--- src/rtl/unidad_control_pipe_if.sv ---
`default_nettype none
// ============================================================================
// Module   : unidad_control_pipe_if
// Brief    : ID-stage inputs and per-stage control outputs of the pipelined
//            control unit, bundled for the decoder and its driver.
// Revision : 1.0 - initial release
// ============================================================================
interface unidad_control_pipe_if #(
    parameter int OPW  = 5,
    parameter int ALUW = 3,
    parameter int ILLW = 8
);
    logic [OPW-1:0]  OPCODE;
    logic [ALUW-1:0] ALUOP;
    logic            id_valid;
    logic            stall;
    logic            flush;

    logic            ex_valid;
    logic            mem_valid;
    logic            wb_valid;
    logic [ALUW-1:0] ex_ALUSignal;
    logic            ex_OpbSelect;
    logic            ex_Branch;
    logic            mem_WE;
    logic            mem_SelectMem;
    logic            mem_DataInputS;
    logic            mem_DataInputON;
    logic            wb_RWrite;
    logic            wb_SelectMem;
    logic            ex_illegal;
    logic [ILLW-1:0] illegal_count;

    modport master (
        output OPCODE, ALUOP, id_valid, stall, flush,
        input  ex_valid, mem_valid, wb_valid, ex_ALUSignal, ex_OpbSelect,
               ex_Branch, mem_WE, mem_SelectMem, mem_DataInputS,
               mem_DataInputON, wb_RWrite, wb_SelectMem, ex_illegal,
               illegal_count
    );

    modport slave (
        input  OPCODE, ALUOP, id_valid, stall, flush,
        output ex_valid, mem_valid, wb_valid, ex_ALUSignal, ex_OpbSelect,
               ex_Branch, mem_WE, mem_SelectMem, mem_DataInputS,
               mem_DataInputON, wb_RWrite, wb_SelectMem, ex_illegal,
               illegal_count
    );
endinterface
`default_nettype wire

--- src/rtl/unidad_control_pipe.sv ---
`default_nettype none
// ============================================================================
// Module   : unidad_control_pipe
// Brief    : Pipelined control decoder: decodes in ID and carries the control
//            bundle through EX/MEM/WB with stall, flush and illegal tracking.
// Revision : 1.0 - initial release
// ============================================================================
module unidad_control_pipe #(
    parameter int OPW  = 5,
    parameter int ALUW = 3,
    parameter int ILLW = 8
) (
    input  wire logic            clk,
    input  wire logic            rst,
    unidad_control_pipe_if.slave cu
);
    localparam logic [OPW-1:0] c_OP_RTYPE = OPW'(0);
    localparam logic [OPW-1:0] c_OP_ITYPE = OPW'(1);
    localparam logic [OPW-1:0] c_OP_LOAD  = OPW'(2);
    localparam logic [OPW-1:0] c_OP_STORE = OPW'(3);
    localparam logic [OPW-1:0] c_OP_BRAN  = OPW'(4);
    localparam logic [OPW-1:0] c_OP_INPUT = OPW'(5);

    logic [ALUW-1:0] w_alu;
    logic w_rw, w_sel, w_opb, w_we, w_br, w_dis, w_dion, w_ill;
    logic w_accept;

    logic [ALUW-1:0] r_ex_alu;
    logic r_ex_valid, r_ex_opb, r_ex_br, r_ex_we, r_ex_sel, r_ex_dis, r_ex_dion;
    logic r_ex_rw, r_ex_ill;
    logic r_mem_valid, r_mem_we, r_mem_sel, r_mem_dis, r_mem_dion, r_mem_rw;
    logic r_wb_valid, r_wb_rw, r_wb_sel;
    logic [ILLW-1:0] r_ill_cnt;

    always_comb begin
        w_alu  = '0;
        w_rw   = 1'b0;
        w_sel  = 1'b0;
        w_opb  = 1'b0;
        w_we   = 1'b0;
        w_br   = 1'b0;
        w_dis  = 1'b0;
        w_dion = 1'b0;
        w_ill  = 1'b0;
        case (cu.OPCODE)
            c_OP_RTYPE: begin w_rw = 1'b1; w_alu = cu.ALUOP; end
            c_OP_ITYPE: begin w_rw = 1'b1; w_opb = 1'b1; w_alu = cu.ALUOP; end
            c_OP_LOAD:  begin w_rw = 1'b1; w_sel = 1'b1; w_opb = 1'b1; end
            c_OP_STORE: begin w_we = 1'b1; w_opb = 1'b1; end
            c_OP_BRAN:  begin w_br = 1'b1; w_alu = ALUW'(1); end
            c_OP_INPUT: begin w_rw = 1'b1; w_dis = 1'b1; w_dion = 1'b1; end
            default:    w_ill = 1'b1;
        endcase
    end

    // Stall, flush and empty ID all turn the new EX entry into a bubble.
    assign w_accept = cu.id_valid && !cu.stall && !cu.flush;

    always_ff @(posedge clk) begin
        if (rst) begin
            r_ex_valid  <= 1'b0;
            r_ex_alu    <= '0;
            r_ex_opb    <= 1'b0;
            r_ex_br     <= 1'b0;
            r_ex_we     <= 1'b0;
            r_ex_sel    <= 1'b0;
            r_ex_dis    <= 1'b0;
            r_ex_dion   <= 1'b0;
            r_ex_rw     <= 1'b0;
            r_ex_ill    <= 1'b0;
            r_mem_valid <= 1'b0;
            r_mem_we    <= 1'b0;
            r_mem_sel   <= 1'b0;
            r_mem_dis   <= 1'b0;
            r_mem_dion  <= 1'b0;
            r_mem_rw    <= 1'b0;
            r_wb_valid  <= 1'b0;
            r_wb_rw     <= 1'b0;
            r_wb_sel    <= 1'b0;
            r_ill_cnt   <= '0;
        end else begin
            r_wb_valid <= r_mem_valid;
            r_wb_rw    <= r_mem_rw;
            r_wb_sel   <= r_mem_sel;

            // A taken branch kills the instruction in EX before it reaches MEM.
            if (cu.flush) begin
                r_mem_valid <= 1'b0;
                r_mem_we    <= 1'b0;
                r_mem_sel   <= 1'b0;
                r_mem_dis   <= 1'b0;
                r_mem_dion  <= 1'b0;
                r_mem_rw    <= 1'b0;
            end else begin
                r_mem_valid <= r_ex_valid;
                r_mem_we    <= r_ex_we;
                r_mem_sel   <= r_ex_sel;
                r_mem_dis   <= r_ex_dis;
                r_mem_dion  <= r_ex_dion;
                r_mem_rw    <= r_ex_rw;
            end

            r_ex_valid <= w_accept;
            r_ex_alu   <= w_accept ? w_alu : '0;
            r_ex_opb   <= w_accept && w_opb;
            r_ex_br    <= w_accept && w_br;
            r_ex_we    <= w_accept && w_we;
            r_ex_sel   <= w_accept && w_sel;
            r_ex_dis   <= w_accept && w_dis;
            r_ex_dion  <= w_accept && w_dion;
            r_ex_rw    <= w_accept && w_rw;
            r_ex_ill   <= w_accept && w_ill;

            if (w_accept && w_ill && !(&r_ill_cnt))
                r_ill_cnt <= r_ill_cnt + 1'b1;
        end
    end

    assign cu.ex_valid        = r_ex_valid;
    assign cu.ex_ALUSignal    = r_ex_alu;
    assign cu.ex_OpbSelect    = r_ex_opb;
    assign cu.ex_Branch       = r_ex_br;
    assign cu.ex_illegal      = r_ex_ill;
    assign cu.mem_valid       = r_mem_valid;
    assign cu.mem_WE          = r_mem_we;
    assign cu.mem_SelectMem   = r_mem_sel;
    assign cu.mem_DataInputS  = r_mem_dis;
    assign cu.mem_DataInputON = r_mem_dion;
    assign cu.wb_valid        = r_wb_valid;
    assign cu.wb_RWrite       = r_wb_rw;
    assign cu.wb_SelectMem    = r_wb_sel;
    assign cu.illegal_count   = r_ill_cnt;
endmodule
`default_nettype wire

--- src/flat_wrapper.sv ---
// flat-port wrapper written by rule: the top's interface ports become plain ports
module unidad_control_pipe_flat 
#(
    parameter int OPW  = 5,
    parameter int ALUW = 3,
    parameter int ILLW = 8
)
  (clk, rst, cu_OPCODE, cu_ALUOP, cu_id_valid, cu_stall, cu_flush, cu_ex_valid, cu_mem_valid, cu_wb_valid, cu_ex_ALUSignal, cu_ex_OpbSelect, cu_ex_Branch, cu_mem_WE, cu_mem_SelectMem, cu_mem_DataInputS, cu_mem_DataInputON, cu_wb_RWrite, cu_wb_SelectMem, cu_ex_illegal, cu_illegal_count);
  unidad_control_pipe_if #(.OPW(OPW), .ALUW(ALUW), .ILLW(ILLW)) cu_i ();
  input  wire logic clk;
  input  wire logic rst;
  input wire logic [$bits(cu_i.OPCODE)-1:0] cu_OPCODE;
  input wire logic [$bits(cu_i.ALUOP)-1:0] cu_ALUOP;
  input wire logic [$bits(cu_i.id_valid)-1:0] cu_id_valid;
  input wire logic [$bits(cu_i.stall)-1:0] cu_stall;
  input wire logic [$bits(cu_i.flush)-1:0] cu_flush;
  output wire logic [$bits(cu_i.ex_valid)-1:0] cu_ex_valid;
  output wire logic [$bits(cu_i.mem_valid)-1:0] cu_mem_valid;
  output wire logic [$bits(cu_i.wb_valid)-1:0] cu_wb_valid;
  output wire logic [$bits(cu_i.ex_ALUSignal)-1:0] cu_ex_ALUSignal;
  output wire logic [$bits(cu_i.ex_OpbSelect)-1:0] cu_ex_OpbSelect;
  output wire logic [$bits(cu_i.ex_Branch)-1:0] cu_ex_Branch;
  output wire logic [$bits(cu_i.mem_WE)-1:0] cu_mem_WE;
  output wire logic [$bits(cu_i.mem_SelectMem)-1:0] cu_mem_SelectMem;
  output wire logic [$bits(cu_i.mem_DataInputS)-1:0] cu_mem_DataInputS;
  output wire logic [$bits(cu_i.mem_DataInputON)-1:0] cu_mem_DataInputON;
  output wire logic [$bits(cu_i.wb_RWrite)-1:0] cu_wb_RWrite;
  output wire logic [$bits(cu_i.wb_SelectMem)-1:0] cu_wb_SelectMem;
  output wire logic [$bits(cu_i.ex_illegal)-1:0] cu_ex_illegal;
  output wire logic [$bits(cu_i.illegal_count)-1:0] cu_illegal_count;
  assign cu_i.OPCODE = cu_OPCODE;
  assign cu_i.ALUOP = cu_ALUOP;
  assign cu_i.id_valid = cu_id_valid;
  assign cu_i.stall = cu_stall;
  assign cu_i.flush = cu_flush;
  assign cu_ex_valid = cu_i.ex_valid;
  assign cu_mem_valid = cu_i.mem_valid;
  assign cu_wb_valid = cu_i.wb_valid;
  assign cu_ex_ALUSignal = cu_i.ex_ALUSignal;
  assign cu_ex_OpbSelect = cu_i.ex_OpbSelect;
  assign cu_ex_Branch = cu_i.ex_Branch;
  assign cu_mem_WE = cu_i.mem_WE;
  assign cu_mem_SelectMem = cu_i.mem_SelectMem;
  assign cu_mem_DataInputS = cu_i.mem_DataInputS;
  assign cu_mem_DataInputON = cu_i.mem_DataInputON;
  assign cu_wb_RWrite = cu_i.wb_RWrite;
  assign cu_wb_SelectMem = cu_i.wb_SelectMem;
  assign cu_ex_illegal = cu_i.ex_illegal;
  assign cu_illegal_count = cu_i.illegal_count;
  unidad_control_pipe #(.OPW(OPW), .ALUW(ALUW), .ILLW(ILLW)) u_core (.clk(clk), .rst(rst), .cu(cu_i));
endmodule
--- config.mk ---
export PLATFORM = asap7
export DESIGN_NAME = unidad_control_pipe_flat
export DESIGN_NICKNAME = d
export VERILOG_FILES = /design/src/rtl/unidad_control_pipe_if.sv /design/src/rtl/unidad_control_pipe.sv /design/src/flat_wrapper.sv
export SDC_FILE = /design/constraint.sdc
export NUM_CORES = 1
export LEC_CHECK = 0
export BUFFER_PORTS_ARGS = -buffer_cell BUFx4_ASAP7_75t_R
export CELL_PAD_IN_SITES_DETAIL_PLACEMENT = 1
export CELL_PAD_IN_SITES_GLOBAL_PLACEMENT = 1
export CORE_AREA = 1.5 1.5 7.8 8
export CORNER = TC
export CTS_BUF_LIST = BUFx8_ASAP7_75t_R BUFx16f_ASAP7_75t_R
export DETAILED_ROUTE_END_ITERATION = 7
export DIE_AREA = 0 0 9.3 9.5
export PLACE_DENSITY = 0.83
export SETUP_SLACK_MARGIN = 40.0
export SYNTH_ARGS = -nofsm -noshare
export SYNTH_HDL_FRONTEND = slang
export SYNTH_SLANG_ARGS = --single-unit
--- constraint.sdc ---
# times in ps, capacitances in fF
create_clock -name clk -period 330 [get_ports clk]
set_input_delay 16.5 -clock clk [delete_from_list [all_inputs] [get_ports clk]]
set_output_delay 16.5 -clock clk [all_outputs]
set_load 5 [all_outputs]
* Word-level counts from Yosys, hierarchy flattened *
Index checks and enable logic that the tools add are counted.

cells by class
  muxes and demuxes = 8
  add/sub/neg operators = 1
  bitwise gates (word level) = 1
  reductions and logical operators = 21
  equal/unequal tests = 5

operator list
  operator               number
  $eq A5 B2 Y1 const B   2
  $eq A5 B3 Y1 const B   2
  $logic_and A1 B1 Y1    10
  $add A8 B1 Y8 const B  1
  $reduce_and A8 Y1      1
  $mux W1                7
  $pmux W3 S2            1
  $reduce_or A2 Y1       3
  $reduce_or A6 Y1       1
  $eq A5 B1 Y1 const B   1
  $logic_not A5 Y1       1
  $reduce_or A4 Y1       1
  $logic_not A1 Y1       3
  $reduce_or A3 Y1       1
  $not A1 Y1             1

storage, ports and cells
  input port bits = 13
  logic and storage cells = 54
  bits in registers = 27

* Depth between registers and ports, before layout *
Gate-level depths: netlist of the first run.

  word-level depth = 5
  mapped depth = 6

* Worst setup path before layout of the first run *
Ideal clock, no wire load.

  path kind = register -> register
  start point = reg u_core.r_ill_cnt[1], in the netlist u_core.cu.illegal_count[1]
  end point = reg u_core.r_ill_cnt[3], in the netlist u_core.cu.illegal_count[3]
  clock period less this slack = 230.7 ps
  cell stages (with the launch flop) = 6
  buffers on the path = 1
  data arrival time = 210.5 ps
  setup slack = 99.3 ps
  setup time = 20.3 ps
  cells stage by stage = DFFHQNx1 > BUFx3 > OR5x1 > OA211x2 > NAND2x1 > AND3x1

between the ends
  cells in the longest elaborated chain, start to end = 3
  elaborated cells between the ends (all ways) = 4
  those cells by class = 1 x add/sub; 3 x reduce/logical

ends and longest elaborated chain
  what                                                   line                        RTL
  start: declaration                                     unidad_control_pipe.sv:33   logic [ILLW-1:0] r_ill_cnt;
  start signal: assignment                               unidad_control_pipe.sv:115  r_ill_cnt <= r_ill_cnt + 1'b1;
  branches (longest 3 deep; another with $add A8 B1 Y8)  -

Parallel ways; which one is timed is not known.
A chain may end at the register's enable or synchronous reset.

* Worst setup path after layout of the first run *
Same ends and word-level chain as after synthesis.

==> flow_summary.ini, run 1 <==
[routing]
wl_um = 343
drc_errors = 0
dr.pass1.iters = 2
viasPerCell = 5.54
drtIter0Drc = 14
num_vias = 1153
wire_per_inst_um = 1.65
postRouteAntennaNets = 0

[die]
dieArea_um2 = 88.4
chipHeight_um = 9.50
io_pins = 36
core_um2 = 38.9
die_x_um = 9.30
start_util_pct = 42.2
rows = 23

[cts]
cts_setup_buffers = 0
cts_buffer_depth = 2
clockRootBuffer = BUFx8
cts_max_level = 1
cts_resized = 0
clk_pin_slew_ps = 20
cts_buffers = 3
clock_latency_ps = 47
hold_buffers = 7
cts_tree = built
cts_num_sinks = 27

[cells_and_area]
syn2layout_area_growth_pct = 33.7
drive_gt1_share_pct = 38.3
multi_input_area_um2 = 6.62
final_cell_mix = BUFx4 (35), DFFHQNx1 (27), INVx1 (26), NOR2x1 (13), AND3x1 (9)
n_antenna_cell = 0
seq_area_um2 = 7.87
fin_util_pct = 56.4
final_common_cell = BUFx4
largest_reg_flops = 8
final_nets = 176
fillCellCount = 284

[global_route]
grt_usage_pct = 4.99
grt_pass1_vias = 1181
grt_pass1_wl_um = 562
grt_overflow = 0
grt_max_degree = 17

[hold_path]
worstHoldPathType = in2reg
min_from = cu_OPCODE[2]
hold_depth = 2
whs_endpoint = u_core.r_ex_dis$_SDFF_PP0_

[sta]
worst_pin_slew_ps = 71.3
slew_headroom_pct = 77.7
setup_viol = 0
finalMaxSlewViolations = 0
fin_crit_ps = 244
finalCritPeriodShare_pct = 74.0
rsz0062_at_grt = no
fmax_ghz = 4.10
fin_worst_skew_ps = 1.98
setup_total_negative_slack_ps = 0
hold_viol_final = 0

[yosys]
yosysTopAreaCell = DFFHQNx1
yosysWarnings = 1
synth_fp_nets = 137
synthCells = 124
ys_types = 25
synth_top_area_share_pct = 48.0
synth-simple-area-share_pct = 26.3
synth-xor-area-share_pct = 0
synth_comb_area_leader = simple AND/OR/NAND/NOR gates
synth_compound_area_share_pct = 14.0
ys_seq_elements = 27
yosysSeqAreaShare_pct = 48.0
synthAdderAreaFrac_pct = 0
ys_top_cells_by_area = DFFHQNx1 (48%), INVx1 (6.9%), NOR2x1 (6.9%)
syn_area_um2 = 16.4
avgSynthCellArea_um2 = 0.132

[placement]
dp_hpwl_um = 267
port_buffers = 35
place_congestion = 0.477

[setup_path]
rrSetupSlack_ps = 86
critPathArrivalTime_ps = 281
cp_data_required_time_ps = 367
cp-start-kind = flip-flop
reg2reg_to = u_core.cu.illegal_count[3]$_SDFFE_PP0P_
critPathMaxFanout = 6
rr_startpoint = u_core.cu.illegal_count[1]$_SDFFE_PP0P_
r2r_cells = 4
cp-end-kind = flip-flop
crit_type = reg2reg

[run_status]
status = finished, final reports clean

[job]
maxCapViolCount = 0

[power_and_ir_drop]
vdd_drop_max_mv = 3.09
leakage_nw = 21.0
p_per_area_mw_per_mm2 = 8910
[logic make-up (layout without fill, tap and decap cells)]
family / Yosys count / count (layout)
AND/OR/NAND/NOR: 43 / 43
flip-flops: 27 / 27
buffers and inverters: 35 / 73
AO/OA/AOI/OAI: 19 / 19
[metal layers]
layer	vias up	global-route usage [%]	part of all wire [%]	wire length [um]
M3	49	10.3	51	174
M6	0	0	0	0
M4	22	1.46	5.5	19
M5	0	2.90	5.8	20
M7	-	0	0	0
M2	605	9.73	38	129
M1	477	-	-	-
[power breakdown]
part,switching (W),leakage [nW],total (W),internal [W]
Combinational,0.00000758,13.9,0.0000145,0.00000693
Clock,0.0000316,1.23,0.0000833,0.0000516
Sequential,0.000000680,5.91,0.0000980,0.0000973
Total,0.0000399,21.0,0.000196,0.000156
[synthesized netlist by cell type, drive strengths merged]
cell type,number
AO21,3
NOR2,13
AND3,9
AND4,1
AOI21,1
OAI21,4
AND5,3
OR3,3
AND2,2
OR2,3
INV,27
AO31,1
BUF,8
OA211,4
NOR3,2
AOI211,2
NAND2,2
OA21,4
DFFHQN,27
OR4,1
OR5,4
[how the worst max path moves through the flow]
stage / endpoint / depth (start not counted) / from / slack, ps
finish: u_core.cu.illegal_count[3]$_SDFFE_PP0P_ / 4 / u_core.cu.illegal_count[1]$_SDFFE_PP0P_ / 86
global route: u_core.cu.illegal_count[3]$_SDFFE_PP0P_ / 4 / u_core.cu.illegal_count[1]$_SDFFE_PP0P_ / 80
CTS: u_core.cu.illegal_count[3]$_SDFFE_PP0P_ / 4 / u_core.cu.illegal_count[1]$_SDFFE_PP0P_ / 85
detailed placement: u_core.cu.illegal_count[3]$_SDFFE_PP0P_ / 4 / u_core.cu.illegal_count[1]$_SDFFE_PP0P_ / 82
global placement: u_core.cu.illegal_count[3]$_SDFFE_PP0P_ / 4 / u_core.cu.illegal_count[1]$_SDFFE_PP0P_ / 89
floorplan: u_core.cu.illegal_count[3]$_SDFFE_PP0P_ / 5 / u_core.cu.illegal_count[1]$_SDFFE_PP0P_ / 99
[final cells by class]
| type | count | share of cell area [%] |
|---|---|---|
| Timing Repair Buffer | 42 | 18.6 |
| Inverter | 27 | 5.44 |
| Tap cell | 46 | 6.11 |
| Clock buffer | 4 | 3.85 |
| Sequential cell | 27 | 35.9 |
| Multi-Input combinational cell | 62 | 30.1 |
[through the flow]
step	cell area, um2	power (W)	cells	setup WS, ps	hold WS, ps
2_1_floorplan	16.4	0.000110	124	99.3	18.4
3_3_place_gp	20.6	0.000115	197	89.0	42.4
3_5_place_dp	20.6	0.000115	197	81.9	43.4
4_1_cts	22.0	0.000197	208	85.4	1.15
5_1_grt	22.0	0.000200	208	80.3	0.751
6_report	22.0	0.000196	208	85.8	0.739
[worst max-delay path, cell delays in order, from the launching register on]
cell,delay [ps]
DFFHQNx1,77
OR5x1,73
OA211x2,46
NAND2x1,12
AND3x1,27
Power figures use the tool's default switching activity.
==> inputs of run 2 (changes only) <==
Settings changed: CORE_AREA 1.5 1.5 7.8 8 to 1.5 1.5 8.4 8.6, DIE_AREA 0 0 9.3 9.5 to 0 0 9.9 10.1, PLACE_DENSITY 0.83 to 0.74.
Clock period 330 ps to 200 ps, I/O delays scaled along.
==> run 2 against run 1 <==
Effect of this change:
- the flow now finishes with violations (negative setup slack)
- non-clock buffer count rose by 29
- clock skew fell by 0.37 ps
- via count up 10%
- highest routed layer unchanged
- register-to-register slack got worse by 95 ps
- total power up 67%
- final cell count increased by 16%
- die area up 13%
- first-iteration DRC count decreased by 71%
- critical path depth increased by 1
==> flow_summary.ini, run 2 (synthesized netlist as in run 1, its figures left out) <==
[cells_and_area]
largest_reg_flops = 8
final_cell_mix = DFFHQNx1 (27), BUFx4 (25), BUFx3 (24), INVx1 (18)
drive_gt1_share_pct = 51.8
n_antenna_cell = 0
fillCellCount = 330
fin_util_pct = 55.2
syn2layout_area_growth_pct = 55.8
final_common_cell = DFFHQNx1
final_nets = 205

[routing]
postRouteAntennaNets = 0
wl_um = 373
wire_per_inst_um = 1.55
num_vias = 1271
viasPerCell = 5.27
drtIter0Drc = 4
dr.pass1.iters = 3
drc_errors = 0

[sta]
fmax_ghz = 4.78
fin_worst_skew_ps = 1.61
slew_headroom_pct = 84.0
setup_viol = 4
postLayoutSetupSlackWorst_ps = -9.04
rsz0062_at_grt = yes
finalMaxSlewViolations = 0
finalCritPeriodShare_pct = 105
fin_crit_ps = 209
worst_pin_slew_ps = 51.2
hold_viol_final = 0

[run_status]
violations = negative setup slack
status = finished with violations

[cts]
clk_pin_slew_ps = 19
clockRootBuffer = BUFx8
cts_tree = built
cts_buffer_depth = 2
cts_max_level = 1
clock_latency_ps = 46
cts_buffers = 3
cts_num_sinks = 27

[die]
core_um2 = 46.3
start_util_pct = 35.5
die_x_um = 9.90
chipHeight_um = 10.1
dieArea_um2 = 100
io_pins = 36
rows = 25

[global_route]
grt_usage_pct = 4.73
grt_pass1_wl_um = 615
grt_pass1_vias = 1329
grt_overflow = 0
grt_max_degree = 17

[power_and_ir_drop]
vdd_drop_max_mv = 4.82
p_total_w = 0.000328
leakage_nw = 29.7
p_per_area_mw_per_mm2 = 12800

[setup_path]
cp-end-kind = flip-flop
critPathMaxFanout = 4
crit_type = reg2reg
critPathArrivalTime_ps = 253
cp_data_required_time_ps = 244
cp-start-kind = flip-flop

[placement]
dp_hpwl_um = 295
place_congestion = 0.490
port_buffers = 35

[job]
maxCapViolCount = 0

[hold_path]
worstHoldPathType = in2reg
## run 2: cell count changes in the layout (fill, tap and decap cells not counted)
cell    delta
BUFx4f     +2
BUFx4     -10
BUFx6f    +13
INVx1      -8
INVx2      +1
INVx3      +2
BUFx3     +24
INVx4      +5
## run 2: metrics by stage
step | worst slack [ps] | hold slack (ps) | cell area (um2) | setup TNS (ps) | cells
finish | -9.04 | 2.94 | 25.6 | -28.0 | 241
global route | -13.6 | 1.72 | 25.6 | -58.8 | 241
CTS | -9.73 | 2.38 | 25.0 | -21.3 | 237
detailed placement | -9.86 | 38.3 | 22.2 | -42.7 | 218
global placement | -5.41 | 37.6 | 22.2 | -20.3 | 218
floorplan | -28.3 | 11.9 | 16.5 | -94.1 | 124
## run 2: worst paths after layout
| check | startpoint | slack [ps] | cells after the start | endpoint |
|---|---|---|---|---|
| max | u_core.cu.illegal_count[7]$_SDFFE_PP0P_ | -9 | 5 | u_core.cu.illegal_count[1]$_SDFFE_PP0P_ |
| min | rst | 3 | 3 | u_core.cu.wb_RWrite$_SDFF_PP0_ |
| max reg2reg | u_core.cu.illegal_count[7]$_SDFFE_PP0P_ | -9 | 5 | u_core.cu.illegal_count[1]$_SDFFE_PP0P_ |
| min reg2reg | u_core.r_ex_rw$_SDFF_PP0_ | 47 | 1 | u_core.r_mem_rw$_SDFF_PP0_ |
## run 2: layout make-up
type | instances | area [um2] | area share, %
flip-flops and latches | 27 | 7.87 | 30.8
inverters | 27 | 1.49 | 5.82
clock buffers | 4 | 0.846 | 3.31
well taps | 50 | 1.46 | 5.70
repair buffers | 71 | 7.29 | 28.5
multi-input cells | 62 | 6.62 | 25.9
## run 2: report_power, final
part | leakage (nW) | internal (W) | switching (W)
logic | 22.6 | 0.0000158 | 0.0000146
registers | 5.91 | 0.000161 | 0.000000479
clock network | 1.23 | 0.0000852 | 0.0000511
## run 2: timing repair
item | CTS | global route
hold endpoints to repair | 14 | 0
pin swaps | 6 | 1
hold buffers | 7 | 0
endpoints found under the setup margin | 16 | 18
setup buffers | 8 | 4
resized for setup | 37 | 8
## run 2: per-layer routing
metal | vias to the layer above | GRT usage (%) | wire length, um
M7 | - | 0 | 0
M6 | 0 | 0 | 0
M5 | 0 | 1.96 | 19
M4 | 24 | 1.45 | 24
M3 | 58 | 10.2 | 193
M2 | 654 | 9.25 | 135
M1 | 535 | - | -
## run 2: critical path, stage by stage, from the launching register on
cell and delay, ps:
DFFHQNx1 55, OR5x1 62, BUFx3 28, OAI21x1 16
OAI21x1 11, OA211x2 35
==> inputs of run 3 (changes only) <==
Settings changed: SETUP_SLACK_MARGIN 40.0 to 20.0.
==> run 3 against run 2 <==
Effect of this change:
- the flow still finishes with violations (negative setup slack)
- register-to-register slack lost 2 ps
- total power is 0.46% higher
- count of clock-buffer cells in the layout unchanged
- wire length increased by 0.80%
- combinational power is essentially flat
- via count fell by 2.7%
- critical path type unchanged
- critical endpoint unchanged
- largest cell class unchanged
- highest routed layer unchanged
==> flow_summary.ini, run 3 (synthesized netlist as in run 1, its figures left out) <==
[run_status]
status = finished with violations
violations = negative setup slack

[setup_path]
reg2reg_to = u_core.cu.illegal_count[1]$_SDFFE_PP0P_
crit_start = u_core.cu.illegal_count[7]$_SDFFE_PP0P_
cp-start-kind = flip-flop
rr_startpoint = u_core.cu.illegal_count[7]$_SDFFE_PP0P_
cp-end-kind = flip-flop
cp_data_required_time_ps = 244
r2r_cells = 5
crit_type = reg2reg
critPathArrivalTime_ps = 255
critPathMaxFanout = 4
rrSetupSlack_ps = -12
crit_path_end = u_core.cu.illegal_count[1]$_SDFFE_PP0P_

[cts]
cts_num_sinks = 27
clock_latency_ps = 46
cts_max_level = 1
cts_buffer_depth = 2
cts_buffers = 3
clockRootBuffer = BUFx8
cts_tree = built
clk_pin_slew_ps = 19

[hold_path]
worstHoldPathType = in2reg

[sta]
hold_viol_final = 0
setup_viol = 6
worst_pin_slew_ps = 54.0
fmax_ghz = 4.73
rsz0062_at_grt = yes
slew_headroom_pct = 83.1
finalMaxSlewViolations = 0
finalCritPeriodShare_pct = 106
fin_worst_skew_ps = 1.53
fin_crit_ps = 212
postLayoutSetupSlackWorst_ps = -11.5

[global_route]
busiest_layer = M3
use_m2_pct = 8.78
grt_max_degree = 17
grt_pass1_vias = 1279
grt_overflow = 0
grt_usage_pct = 4.70
m4_usage_pct = 1.25
grt_use_m3_pct = 10.5
grt_pass1_wl_um = 598

[cells_and_area]
design_area_um2 = 24.6
drive_gt1_share_pct = 49.2
largest_reg_flops = 8
fillCellCount = 313
syn2layout_area_growth_pct = 50.0
final_nets = 199
final_cell_mix = BUFx4 (28), DFFHQNx1 (27), INVx1 (21), BUFx3 (21), NOR2x1 (13)
final_common_cell = BUFx4
n_antenna_cell = 0

[routing]
postRouteAntennaNets = 0
viasPerCell = 5.26
drtIter0Drc = 17
num_vias = 1237
drc_errors = 0
wl_um = 376
dr.pass1.iters = 2
wire_per_inst_um = 1.60

[die]
io_pins = 36
die_x_um = 9.90
dieArea_um2 = 100
core_um2 = 46.3
rows = 25
start_util_pct = 35.5
chipHeight_um = 10.1

[placement]
dp_hpwl_um = 287
dpl_cell_area_um2 = 22.3
place_congestion = 0.491
place_ws_ps = -8.22
port_buffers = 35

[power_and_ir_drop]
p_per_area_mw_per_mm2 = 13400
vdd_drop_max_mv = 3.65
p_total_w = 0.000329
leakage_nw = 27.0

[job]
maxCapViolCount = 0
run 3: cell types whose count changed in the layout (fill, tap and decap cells not counted), moves of 2 or more:
| cell | previous run | this run |
|---|---|---|
| INVx1 | 18 | 21 |
| INVx4 | 5 | 1 |
| INVx2 | 2 | 4 |
| BUFx4 | 25 | 28 |
| BUFx6f | 13 | 7 |
| BUFx3 | 24 | 21 |
run 3: metal layers:
metal  wire (um)  up-vias  share of wire, %
M1             -      523                 -
M2           140      635                37
M3           193       56                51
M4            22       23               5.9
M5            19        0               5.1
M6             0        0                 0
M7             0        -                 0
run 3: repair_timing:
item | CTS | global route
endpoints found under the hold margin | 9 | 0
hold buffers | 6 | 0
pin swaps | 5 | 2
endpoints found under the setup margin | 13 | 13
resized for setup | 14 | 10
setup buffers | 4 | 2
run 3: critical path, stage by stage (launching register included):
cell and delay [ps]:
DFFHQNx1 54, OR5x1 62, BUFx3 28, OAI21x1 17, OAI21x1 12, OA211x2 36
run 3: worst min path at each step:
stage	from	to	slack (ps)	cells after the start
3_3_place_gp	cu_ALUOP[1]	u_core.cu.ex_ALUSignal[1]$_SDFF_PP0_	38	2
6_report	rst	u_core.cu.illegal_count[5]$_SDFFE_PP0P_	2	3
4_1_cts	rst	u_core.cu.illegal_count[5]$_SDFFE_PP0P_	0.8	3
2_1_floorplan	cu_OPCODE[1]	u_core.r_ex_sel$_SDFF_PP0_	12	1
5_1_grt	rst	u_core.cu.illegal_count[5]$_SDFFE_PP0P_	2	3
3_5_place_dp	cu_ALUOP[1]	u_core.cu.ex_ALUSignal[1]$_SDFF_PP0_	38	2
run 3: power breakdown:
part / total (W) / internal (W) / leakage (nW) / switching [W]
clock network: 0.000138 / 0.0000852 / 1.23 / 0.0000524
logic: 0.0000306 / 0.0000159 / 19.8 / 0.0000147
registers: 0.000161 / 0.000161 / 5.91 / 0.000000467
run 3: layout make-up:
cell class,instances,area (um2),area share [%]
well taps,50,1.46,5.92
multi-input cells,62,6.63,26.9
inverters,27,1.31,5.33
repair buffers,65,6.50,26.4
clock buffers,4,0.846,3.43
flip-flops and latches,27,7.87,32.0
run 3: metrics by stage:
| stage | hold WS (ps) | std cells | util [%] | setup TNS (ps) |
|---|---|---|---|---|
| detailed placement | 38.5 | 219 | 48.2 | -44.3 |
| global placement | 37.6 | 219 | 48.2 | -28.4 |
| global route | 1.89 | 235 | 53.2 | -64.9 |
| finish | 1.66 | 235 | 53.2 | -29.4 |
| CTS | 0.841 | 233 | 52.3 | -18.3 |
| floorplan | 11.9 | 124 | - | -94.2 |
